<file path="config.mk">
export PLATFORM = ihp-sg13g2
export DESIGN_NAME = bus_uart_tx_flat
export DESIGN_NICKNAME = d
export VERILOG_FILES = /design/src/rtl/bus_uart_tx_if.sv /design/src/rtl/bus_uart_tx.sv /design/src/flat_wrapper.sv
export SDC_FILE = /design/constraint.sdc
export NUM_CORES = 1
export LEC_CHECK = 0
export ABC_AREA = 1
export BUFFER_PORTS_ARGS = -buffer_cell sg13g2_buf_2
export CORE_AREA = 25 25 154 157
export DETAILED_ROUTE_END_ITERATION = 10
export DIE_AREA = 0 0 179 182
export GPL_ROUTABILITY_DRIVEN = 0
export GPL_TIMING_DRIVEN = 0
export PLACE_DENSITY = 0.59
export RECOVER_POWER = 25
export SLEW_MARGIN = 20
export SYNTH_ARGS = -nofsm -noshare
export SYNTH_HDL_FRONTEND = slang
export SYNTH_SLANG_ARGS = --single-unit
</file>
<file path="constraint.sdc">
create_clock -name CLK -period 1.52 [get_ports CLK]
set_input_delay 0.228 -clock CLK [delete_from_list [all_inputs] [get_ports CLK]]
set_output_delay 0.228 -clock CLK [all_outputs]
set_load 0.01 [all_outputs]
</file>
<file path="src/rtl/bus_uart_tx_if.sv">
// CPU bus port of the memory-mapped UART transmitter: address/write path in,
// registered read data and window-hit strobe out.
interface bus_uart_tx_if;
  logic [15:0] Address;
  logic [7:0]  DataIn;
  logic        WE;
  logic [7:0]  DataOut;
  logic        SEL;

  modport master (output Address, DataIn, WE, input DataOut, SEL);
  modport slave  (input Address, DataIn, WE, output DataOut, SEL);
endinterface

</file>
<file path="src/rtl/bus_uart_tx.sv">
// Memory-mapped 8N1 serial transmitter with a small byte FIFO and a 4-register window.
// Optional even-parity bit enabled by defining UART_TX_PARITY_EN.
module bus_uart_tx #(
  parameter logic [15:0] BASE      = 16'hFF00,
  parameter int unsigned DEPTH     = 4,
  parameter logic [7:0]  DIV_RESET = 8'd15
) (
  input  logic          CLK,
  input  logic          R,
  bus_uart_tx_if.slave  bus,
  output logic          TXD
);

  localparam int unsigned PW = $clog2(DEPTH);
  localparam int unsigned CW = PW + 1;
`ifdef UART_TX_PARITY_EN
  localparam logic PAR_EN = 1'b1;
`else
  localparam logic PAR_EN = 1'b0;
`endif

  typedef enum logic [2:0] {
    S_IDLE, S_START, S_DATA, S_STOP
`ifdef UART_TX_PARITY_EN
    , S_PARITY
`endif
  } state_t;

  // Bus decode
  logic       hit_c, wr_c;
  logic [1:0] off_c;
  assign hit_c = (bus.Address[15:2] == BASE[15:2]);
  assign off_c = bus.Address[1:0];
  assign wr_c  = bus.WE & hit_c;

  // Control registers
  logic [7:0] div_q;
  logic       en_q, ovf_q;

  // FIFO storage and bookkeeping
  logic [7:0]    mem_q [DEPTH];
  logic [PW-1:0] wptr_q, rptr_q;
  logic [CW-1:0] cnt_q;
  logic          full_c, empty_c, push_req_c, push_ok_c, pop_c;
  logic [7:0]    head_c;

  assign full_c     = (cnt_q == CW'(DEPTH));
  assign empty_c    = (cnt_q == '0);
  assign head_c     = mem_q[rptr_q];
  assign push_req_c = wr_c && (off_c == 2'd0);
  assign push_ok_c  = push_req_c && (!full_c || pop_c);

  // Shifter state
  state_t     state_q, state_d;
  logic [7:0] shift_q, shift_d;
  logic [2:0] bit_q, bit_d;
  logic [7:0] tmr_q, tmr_d;
  logic       par_q, par_d;
  logic       txd_q, txd_d;
  logic       bit_end_c;

  assign bit_end_c = (tmr_q == '0);
  assign TXD       = txd_q;

  always_ff @(posedge CLK) begin
    if (push_ok_c) mem_q[wptr_q] <= bus.DataIn;
  end

  always_ff @(posedge CLK or negedge R) begin
    if (!R) begin
      wptr_q <= '0;
      rptr_q <= '0;
      cnt_q  <= '0;
    end else begin
      if (push_ok_c) wptr_q <= wptr_q + PW'(1);
      if (pop_c)     rptr_q <= rptr_q + PW'(1);
      unique case ({push_ok_c, pop_c})
        2'b10:   cnt_q <= cnt_q + CW'(1);
        2'b01:   cnt_q <= cnt_q - CW'(1);
        default: cnt_q <= cnt_q;
      endcase
    end
  end

  // Register writes; a dropped push setting overflow beats a clearing write
  always_ff @(posedge CLK or negedge R) begin
    if (!R) begin
      div_q <= DIV_RESET;
      en_q  <= 1'b1;
      ovf_q <= 1'b0;
    end else begin
      if (wr_c && off_c == 2'd2) div_q <= bus.DataIn;
      if (wr_c && off_c == 2'd3) en_q  <= bus.DataIn[0];
      if (push_req_c && !push_ok_c)                     ovf_q <= 1'b1;
      else if (wr_c && off_c == 2'd1 && bus.DataIn[3])  ovf_q <= 1'b0;
    end
  end

  always_ff @(posedge CLK or negedge R) begin
    if (!R) begin
      state_q <= S_IDLE;
      shift_q <= '0;
      bit_q   <= '0;
      tmr_q   <= '0;
      par_q   <= 1'b0;
      txd_q   <= 1'b1;
    end else begin
      state_q <= state_d;
      shift_q <= shift_d;
      bit_q   <= bit_d;
      tmr_q   <= tmr_d;
      par_q   <= par_d;
      txd_q   <= txd_d;
    end
  end

  // Next state; the timer reloads DIV at every bit start so DIV changes land on a boundary
  always_comb begin
    state_d = state_q;
    shift_d = shift_q;
    bit_d   = bit_q;
    tmr_d   = tmr_q;
    par_d   = par_q;
    pop_c   = 1'b0;
    txd_d   = 1'b1;

    if (state_q != S_IDLE && !bit_end_c) tmr_d = tmr_q - 8'd1;

    unique case (state_q)
      S_IDLE: begin
        if (en_q && !empty_c) pop_c = 1'b1;
      end
      S_START: begin
        if (bit_end_c) begin
          state_d = S_DATA;
          tmr_d   = div_q;
        end
      end
      S_DATA: begin
        if (bit_end_c) begin
          tmr_d   = div_q;
          shift_d = shift_q >> 1;
          bit_d   = bit_q + 3'd1;
          if (bit_q == 3'd7) begin
`ifdef UART_TX_PARITY_EN
            state_d = S_PARITY;
`else
            state_d = S_STOP;
`endif
          end
        end
      end
`ifdef UART_TX_PARITY_EN
      S_PARITY: begin
        if (bit_end_c) begin
          state_d = S_STOP;
          tmr_d   = div_q;
        end
      end
`endif
      S_STOP: begin
        if (bit_end_c) begin
          if (en_q && !empty_c) pop_c = 1'b1;
          else                  state_d = S_IDLE;
        end
      end
      default: state_d = S_IDLE;
    endcase

    if (pop_c) begin
      state_d = S_START;
      shift_d = head_c;
      bit_d   = '0;
      tmr_d   = div_q;
      par_d   = ^head_c;
    end

    unique case (state_d)
      S_START:  txd_d = 1'b0;
      S_DATA:   txd_d = shift_d[0];
`ifdef UART_TX_PARITY_EN
      S_PARITY: txd_d = par_d;
`endif
      default:  txd_d = 1'b1;
    endcase
  end

  // Read mux, registered to match the memory's one-cycle read
  logic [7:0] rd_c;
  always_comb begin
    rd_c = '0;
    unique case (off_c)
      2'd0: rd_c = empty_c ? 8'h00 : head_c;
      2'd1: rd_c = {4'(cnt_q), ovf_q, (state_q != S_IDLE), empty_c, full_c};
      2'd2: rd_c = div_q;
      2'd3: rd_c = {6'b0, PAR_EN, en_q};
      default: rd_c = '0;
    endcase
  end

  always_ff @(posedge CLK or negedge R) begin
    if (!R) begin
      bus.DataOut <= '0;
      bus.SEL     <= 1'b0;
    end else begin
      bus.DataOut <= hit_c ? rd_c : 8'h00;
      bus.SEL     <= hit_c;
    end
  end

endmodule

</file>
<file path="src/flat_wrapper.sv">
// flat-port wrapper written by rule: the top's interface ports become plain ports
module bus_uart_tx_flat 
#(
  parameter logic [15:0] BASE      = 16'hFF00,
  parameter int unsigned DEPTH     = 4,
  parameter logic [7:0]  DIV_RESET = 8'd15
)
  (CLK, R, TXD, bus_Address, bus_DataIn, bus_WE, bus_DataOut, bus_SEL);
  bus_uart_tx_if bus_i ();
  input  logic CLK;
  input  logic R;
  output logic TXD;
  input wire logic [$bits(bus_i.Address)-1:0] bus_Address;
  input wire logic [$bits(bus_i.DataIn)-1:0] bus_DataIn;
  input wire logic [$bits(bus_i.WE)-1:0] bus_WE;
  output wire logic [$bits(bus_i.DataOut)-1:0] bus_DataOut;
  output wire logic [$bits(bus_i.SEL)-1:0] bus_SEL;
  assign bus_i.Address = bus_Address;
  assign bus_i.DataIn = bus_DataIn;
  assign bus_i.WE = bus_WE;
  assign bus_DataOut = bus_i.DataOut;
  assign bus_SEL = bus_i.SEL;
  bus_uart_tx #(.BASE(BASE), .DEPTH(DEPTH), .DIV_RESET(DIV_RESET)) u_core (.CLK(CLK), .R(R), .bus(bus_i), .TXD(TXD));
endmodule
</file>
==> flow_summary.yaml, run 1 <==
synth:
  synth-compound-area-share: 0.114
  synth-simple-area-share: 0.158
  yosys_register_bits: 80
  syn_area_mm2: 0.00695
  netlist_instances: 410
  ys_warn_count: 1
  synth_comb_area_leader: "simple AND/OR/NAND/NOR gates"
  synth-main-ff-cell: "dfrbpq_1"
  synth_cell_types: 26
  synth-xor-area-share: 0.0188
  yosys.area.top_type_share: 0.564
  synth_mux_area_frac: 0.0810
  synth.area.top_cells: "dfrbpq_1, mux2_1, nand2_1, o21ai_1, inv_1"
  yosys.area.top_type: "dfrbpq_1"
  syn_area_per_cell_um2: 16.9
  ys_seq_area_frac: 0.564
worst_setup_path:
  crit_path_max_fanout: 8
  cp-startpoint: "u_core.tmr_q[0]"
  end_kind: "register"
  rr_worst_depth: 12
  worstReg2RegStart: "u_core.tmr_q[0]"
  cp.required_ns: 1.73
  crit_arrival_ns: 1.62
  rr_endpoint: "u_core.mem_q[0][1]"
  start_kind: "register"
  worstSetupPathType: "reg2reg"
  regToRegSetupSlack_ns: 0.11
timing:
  relSlewSlack: 0.854
  drv_fanout: 1
  hold_violations: 0
  slew_viol_final: 0
  layout_min_cycle_time_ns: 1.41
  skew_ns: 0.00464
  finalCritPeriodShare: 0.926
  tightest_slew_ns: 0.366
  fmaxAchievable_mhz: 710
  finalSetupViolCount: 0
  timing.final.ws_setup_ns: 0.112
placement:
  dp_slack_ns: -0.301
  dp_hpwl_um: 10500
  io_buffers: 36
cells_and_area:
  regArea_mm2: 0.00393
  multi_input_area_mm2: 0.00262
  final_core_util: 0.500
  nets: 555
  syn2layout_area_growth_pct: 18.7
  n_fill_cell: 944
  final_common_cell: "dfrbpq_1"
  drive_above_1_share: 0.163
  mostFrequentLayoutCells: "dfrbpq_1, inv_1, nand2_1"
  antennaDiodeCount: 0
route:
  drc_errors: 0
  dr.first_iter.drc_count: 186
  vias_per_cell: 5.79
  firstDrtPassIters: 4
  ant_nets: 0
  num_vias: 3048
  avgRoutedWirePerCell_um: 25.5
  wl_um: 13400
power:
  p_leak_uw: 0.556
  switching_share: 0.242
  p_switching_uw: 1420
  p_comb_frac: 0.207
  p_int_uw: 4460
  pwr_density_cell_mw_per_mm2: 713
  clkPwrFrac: 0.227
  pwr-share-seq: 0.566
  ir_worst_vdd_mv: 7.72
worst_hold_path:
  hold_start: "bus_DataIn[2]"
  worstHoldPathCells: 2
  min_to: "u_core.div_q[2]"
  hp-class: "in2reg"
clock_tree:
  root_buffer: "buf_4"
  worstSkewPairLatency_ns: 0.33
  cts_tree: "built"
  cts_made_buffers: 17
  clk_transition_reported_paths_ns: 0.03
  ctsHtreeMaxLevel: 4
  clock_path_buffers: 2
  clock_sinks: 80
global_route:
  grt_max_degree: 17
  overflow: 0
  grt_usage: 0.0574
  grt_pass1_vias: 3117
  antenna_found_initial: 0
  grt_pass1_wl_um: 20700
floorplanning:
  io_pins: 37
  start_util: 0.422
  fp.dieW_um: 179
  die_y_um: 182
  tap_cells: 0
  row_count: 34
  coreArea_mm2: 0.0165
  die_area_mm2: 0.0326
flow_run:
  drv_cap: 0
run_status:
  violations: "max-fanout violations"
  status: "finished, violations left"
worst max-delay path, cell delays in order (launching register included):
cell	delay, ns
dfrbpq_1	0.19
nor2_1	0.09
nand2_2	0.08
nor2_2	0.10
nor2_1	0.06
nand2b_1	0.09
buf_4	0.09
buf_4	0.10
nand2b_2	0.07
nand3_1	0.09
buf_4	0.11
buf_8	0.09
mux2_1	0.14
worst max path at each step:
stage	to	slack [ns]	depth (start not counted)
finish	u_core.mem_q[0][1]	0.11	12
CTS	u_core.mem_q[2][7]	0.03	12
floorplan	u_core.mem_q[0][7]	0.36	8
detailed placement	u_core.mem_q[2][7]	-0.30	12
global route	u_core.TXD	-0.005	11
global placement	u_core.tmr_q[7]	0.1	11
power groups by stage:
stage          logic [uW]  registers (uW)  clock network (uW)
2_1_floorplan         784            3300                   0
3_3_place_gp         1070            3340                   0
3_5_place_dp         1150            3340                   0
4_1_cts              1170            3310                1360
5_1_grt              1370            3340                1450
6_report             1220            3330                1330
area by class of cell:
type,instances,share of cell area
Buffer,13,0.0159
Clock buffer,17,0.0476
Inverter,56,0.0370
Multi-Input combinational cell,260,0.317
Sequential cell,80,0.477
Tie cell,32,0.0282
Timing Repair Buffer,68,0.0773
timing repair:
action / in CTS / in global routing
endpoints found under the setup margin: 49 / 40
hold buffers: 0 / 0
pin swaps: 0 / 3
gates resized for setup: 14 / 17
setup buffers: 2 / 7
stage by stage:
stage	power, uW	area [um2]	setup TNS, ns	hold WS [ns]	cells
5_1_grt	6160	8240	-0.00797	0.0715	526
3_5_place_dp	4480	7660	-8.12	0.282	500
3_3_place_gp	4400	7500	0	0.281	477
4_1_cts	5850	8120	0	0.0714	519
6_report	5880	8240	0	0.0788	526
2_1_floorplan	4080	7170	0	0.268	441
metal layers:
| layer | GRT usage | vias up | wire length (um) |
|---|---|---|---|
| Metal1 | - | 1621 | - |
| Metal5 | 0 | - | 0 |
| Metal3 | 0.0856 | 59 | 5530 |
| Metal4 | 0.000547 | 0 | 365 |
| Metal2 | 0.150 | 1368 | 7510 |
flip-flops by register name, summed over array words and instances, names as in the netlist:
signal / flops
u_core.mem_q: 32
u_core.bus.DataOut: 8
u_core.div_q: 8
u_core.shift_q: 8
u_core.tmr_q: 8
u_core.bit_q: 3
u_core.cnt_q: 3
u_core.rptr_q: 2
u_core.state_q: 2
u_core.wptr_q: 2
u_core.TXD: 1
u_core.bus.SEL: 1
u_core.en_q: 1
u_core.ovf_q: 1
cell families after synthesis:
| family | after synthesis |
|---|---|
| XOR/XNOR | 9 |
| multiplexers | 31 |
| buffers and inverters | 69 |
| AO/OA/AOI/OAI | 85 |
| AND/OR/NAND/NOR | 135 |
| flip-flops | 80 |
| other | 1 |
synthesized netlist by cell type, types with 2 or more instances:
cell type	instances
nand2b_1	2
nor3_1	11
nor2_2	3
nand2_1	53
and2_1	4
mux2_1	31
buf_4	5
nor2b_1	6
nand3_1	15
inv_1	56
xnor2_1	8
dfrbpq_1	80
buf_1	8
a22oi_1	13
o21ai_1	42
nor2_1	34
a21oi_1	30
No activity file was read; power rests on OpenSTA's default activity.
==> run 2: changes to the inputs <==
Settings changed: CORE_AREA 25 25 154 157 to 18 18 147 150, DIE_AREA 0 0 179 182 to 0 0 165 168.
==> flow_summary.yaml, run 2 (synthesized netlist as in run 1, its figures left out) <==
run_status:
  status: "finished, violations left"
  violations: "max-fanout violations"
timing:
  relSlewSlack: 0.834
  finalCritPeriodShare: 0.929
  skew_ns: 0.00908
  layout_min_cycle_time_ns: 1.41
  holdWs_ns: 0.0829
  slew_viol_final: 0
  fin_setup_tns_ns: 0
  drv_fanout: 1
  tightest_slew_ns: 0.417
  finalSetupViolCount: 0
  fmaxAchievable_mhz: 708
  hold_violations: 0
global_route:
  grt_pass1_wl_um: 21000
  antenna_found_initial: 0
  overflow: 0
  grt_max_degree: 17
  grt_pass1_vias: 3124
  grt_usage: 0.0688
power:
  pwr_density_cell_mw_per_mm2: 714
  pwr-share-seq: 0.565
  switching_share: 0.241
  p_leak_uw: 0.558
  p_switching_uw: 1410
  p_int_uw: 4450
  ir_worst_vdd_mv: 9.03
  total_power_uw: 5860
  p_comb_frac: 0.208
  clkPwrFrac: 0.226
route:
  drc_errors: 0
  wl_um: 13300
  dr.first_iter.drc_count: 150
  drt-metal2-wl_um: 7600
  firstDrtPassIters: 4
  routed-wl-metal3_um: 5400
  metal4_wirelength_um: 319
  num_vias: 2997
  avgRoutedWirePerCell_um: 25.5
  vias_per_cell: 5.74
  ant_nets: 0
clock_tree:
  root_buffer: "buf_4"
  cts_made_buffers: 17
  clock_path_buffers: 2
  clock_sinks: 80
  cts_tree: "built"
  ctsHtreeMaxLevel: 4
  clk_transition_reported_paths_ns: 0.03
  worstSkewPairLatency_ns: 0.34
worst_setup_path:
  cp.required_ns: 1.71
  worstSetupPathType: "reg2reg"
  critPathSlowestCell: "dfrbpq_1"
  cp.depth: 8
  worstReg2RegStart: "u_core.rptr_q[0]"
  regToRegSetupSlack_ns: 0.11
  rr_endpoint: "u_core.bus.DataOut[3]"
  rr_worst_depth: 8
  end_kind: "register"
  crit_arrival_ns: 1.61
  crit_path_max_incr_delay_ns: 0.23
  crit_end: "u_core.bus.DataOut[3]"
  crit_path_max_fanout: 8
  crit_chain: "buf_1 > buf_2 > buf_1 > buf_2 > a21oi_1 > o21ai_1 > nand3_1 > a21oi_1"
  critPathBufInv: 4
  start_kind: "register"
  cp-startpoint: "u_core.rptr_q[0]"
  cp_top_family: "buffers and inverters"
cells_and_area:
  regArea_mm2: 0.00393
  mostFrequentLayoutCells: "dfrbpq_1, inv_1, nand2_1"
  antennaDiodeCount: 0
  n_fill_cell: 971
  finalInstanceArea_mm2: 0.00821
  largest_register: "u_core.mem_q"
  syn2layout_area_growth_pct: 18.3
  multi_input_area_mm2: 0.00262
  drive_above_1_share: 0.163
  final_common_cell: "dfrbpq_1"
  largest_register_ffs: 32
  nets: 551
placement:
  dp_hpwl_um: 10400
  place_area_mm2: 0.00766
  io_buffers: 36
floorplanning:
  start_util: 0.420
  die_area_mm2: 0.0277
  coreArea_mm2: 0.0165
  row_count: 34
  die_y_um: 168
  io_pins: 37
  tap_cells: 0
  fp.dieW_um: 165
worst_hold_path:
  hp-class: "in2reg"
  hold_start: "bus_DataIn[0]"
flow_run:
  drv_cap: 0
## run 2: timing repair
action                     4_1_cts  5_1_grt
hold buffers                     0        0
setup endpoints to repair       39       45
resized for setup               11       19
pin swaps                        1        1
setup buffers                    3        2
## run 2: worst min path at each step
| stage | end | slack (ns) | cells past startpoint |
|---|---|---|---|
| 2_1_floorplan | u_core.div_q[3] | 0.27 | 2 |
| 3_3_place_gp | u_core.mem_q[0][4] | 0.28 | 2 |
| 3_5_place_dp | u_core.mem_q[2][4] | 0.28 | 2 |
| 4_1_cts | u_core.div_q[2] | 0.07 | 2 |
| 5_1_grt | u_core.div_q[0] | 0.07 | 2 |
| 6_report | u_core.en_q | 0.08 | 2 |
## run 2: power by group through the flow
stage | registers (uW) | logic (uW) | clock network (uW)
after floorplan | 3300 | 784 | 0
after global placement | 3330 | 1060 | 0
after detailed placement | 3330 | 1160 | 0
after CTS | 3300 | 1180 | 1350
after global routing | 3330 | 1370 | 1430
final | 3310 | 1220 | 1330
## run 2: cell type report
cell class | instances | share of cell area
clock buffer | 17 | 0.0477
buffer | 13 | 0.0159
multi-input combinational | 260 | 0.319
inverter | 56 | 0.0371
sequential | 80 | 0.478
timing repair buffer | 64 | 0.0740
tie | 32 | 0.0283
## run 2: metrics by stage
step / instances / setup slack, ns / util
floorplan: 441 / 0.358 / -
global placement: 477 / 0.117 / 0.453
detailed placement: 500 / -0.242 / 0.464
CTS: 520 / 0.00401 / 0.491
global route: 522 / -0.00137 / 0.497
finish: 522 / 0.107 / 0.497
## run 2: per-layer routing
metal,track usage,part of all wire,vias to the layer above
Metal1,-,-,1612
Metal4,0.00209,0.024,0
Metal2,0.181,0.57,1341
Metal3,0.100,0.41,44
Metal5,0,0,-
==> run 3: changes to the inputs <==
Settings changed: GPL_TIMING_DRIVEN 0 to not set.
==> flow_summary.yaml, run 3 (synthesized netlist as in run 1, its figures left out) <==
run_status:
  status: "finished, violations left"
  violations: "max-fanout violations"
placement:
  dp_cells: 498
  io_buffers: 36
  dp_hpwl_um: 9450
timing:
  rsz0062_at_grt: "no"
  tightest_slew_ns: 0.228
  slew_viol_final: 0
  relSlewSlack: 0.909
  layout_min_cycle_time_ns: 1.42
  fmaxAchievable_mhz: 705
  fin_setup_tns_ns: 0
  drv_fanout: 1
  hold_violations: 0
  finalSetupViolCount: 0
  finalCritPeriodShare: 0.933
  holdWs_ns: 0.0892
  skew_ns: 0.00845
worst_setup_path:
  worstReg2RegStart: "u_core.tmr_q[5]"
  crit_arrival_ns: 1.63
  worstSetupPathType: "reg2reg"
  cp-startpoint: "u_core.tmr_q[5]"
  crit_path_max_incr_delay_ns: 0.20
  crit_end: "u_core.cnt_q[0]"
  crit_chain: "nor2_1 > nand2_1 > nor2_2 > nor2_1 > nand2b_2 > buf_8 > buf_2 > nor2_2 > nand2b_2 > xor2_1"
  crit_path_max_fanout: 8
  rr_worst_depth: 10
  regToRegSetupSlack_ns: 0.10
  end_kind: "register"
  rr_endpoint: "u_core.cnt_q[0]"
  cp.required_ns: 1.73
  start_kind: "register"
  critPathSlowestCell: "dfrbpq_1"
cells_and_area:
  finalNonFillerCells: 515
  mostFrequentLayoutCells: "dfrbpq_1, inv_1, nand2_1"
  drive_above_1_share: 0.134
  nets: 544
  final_core_util: 0.487
  syn2layout_area_growth_pct: 16.0
  largest_register_ffs: 32
  antennaDiodeCount: 0
  largest_register: "u_core.mem_q"
  final_common_cell: "dfrbpq_1"
clock_tree:
  cts_resized: 1
  worstSkewPairLatency_ns: 0.34
  postCtsSetupBuffers: 0
  cts_made_buffers: 17
  clk_transition_reported_paths_ns: 0.03
  ctsHtreeMaxLevel: 4
  cts_tree: "built"
  root_buffer: "buf_4"
  clock_sinks: 80
  postCtsHoldBufs: 0
  clock_path_buffers: 2
route:
  drc_errors: 0
  num_vias: 2892
  dr.first_iter.drc_count: 143
  avgRoutedWirePerCell_um: 23.5
  firstDrtPassIters: 4
  ant_nets: 0
  wl_um: 12100
  vias_per_cell: 5.62
power:
  p_leak_uw: 0.568
  total_power_uw: 5760
  pwr_density_cell_mw_per_mm2: 715
  ir_worst_vdd_mv: 10.3
global_route:
  grt_pass1_vias: 2968
  grt_max_degree: 17
  overflow: 0
  antenna_found_initial: 0
  grt_usage: 0.0630
  grt_pass1_wl_um: 19300
floorplanning:
  fp.dieW_um: 165
  tap_cells: 0
  coreArea_mm2: 0.0165
  io_pins: 37
  die_y_um: 168
  row_count: 34
  start_util: 0.420
  die_area_mm2: 0.0277
flow_run:
  drv_cap: 0
worst_hold_path:
  hp-class: "in2reg"
  hold_start: "bus_DataIn[1]"
==> run 3: worst min path at each step <==
stage | end | slack [ns] | cells after the start
after global placement | u_core.div_q[3] | 0.28 | 2
after floorplan | u_core.div_q[3] | 0.27 | 2
after detailed placement | u_core.div_q[3] | 0.28 | 2
final | u_core.div_q[1] | 0.09 | 2
after CTS | u_core.div_q[1] | 0.08 | 2
after global routing | u_core.en_q | 0.07 | 2
==> run 3: per-layer routing <==
layer,wire length (um),up-vias,GRT usage,share of wire
Metal5,0,-,0,0
Metal4,102,0,0,0.0084
Metal3,5020,38,0.0965,0.41
Metal2,6990,1266,0.161,0.58
Metal1,-,1588,-,-
==> run 3: final cells by class <==
cell class	instances	area, um2
tie cells	32	232
fillers	956	8480
repair buffers	70	601
inverters	56	305
clock buffers	17	392
flip-flops and latches	80	3920
multi-input cells	260	2610
==> run 3: power by group <==
group	switching, uW	total [uW]	internal, uW
Combinational	707	1130	424
Clock	524	1320	793
Sequential	118	3310	3200
==> run 3: metrics by stage <==
stage | setup WS (ns) | area (um2)
after floorplan | 0.358 | 7170
after global placement | 0.0596 | 7630
after detailed placement | 0.0166 | 7630
after CTS | 0.0545 | 8030
after global routing | 0.00402 | 8060
final | 0.102 | 8060
==> run 3: worst max-delay path: cells and delay by family (launching register included) <==
kind,cells,cell delay [ns]
buf+inv,2,0.22
simple gates,7,0.74
xor+xnor,1,0.12
flops,1,0.20
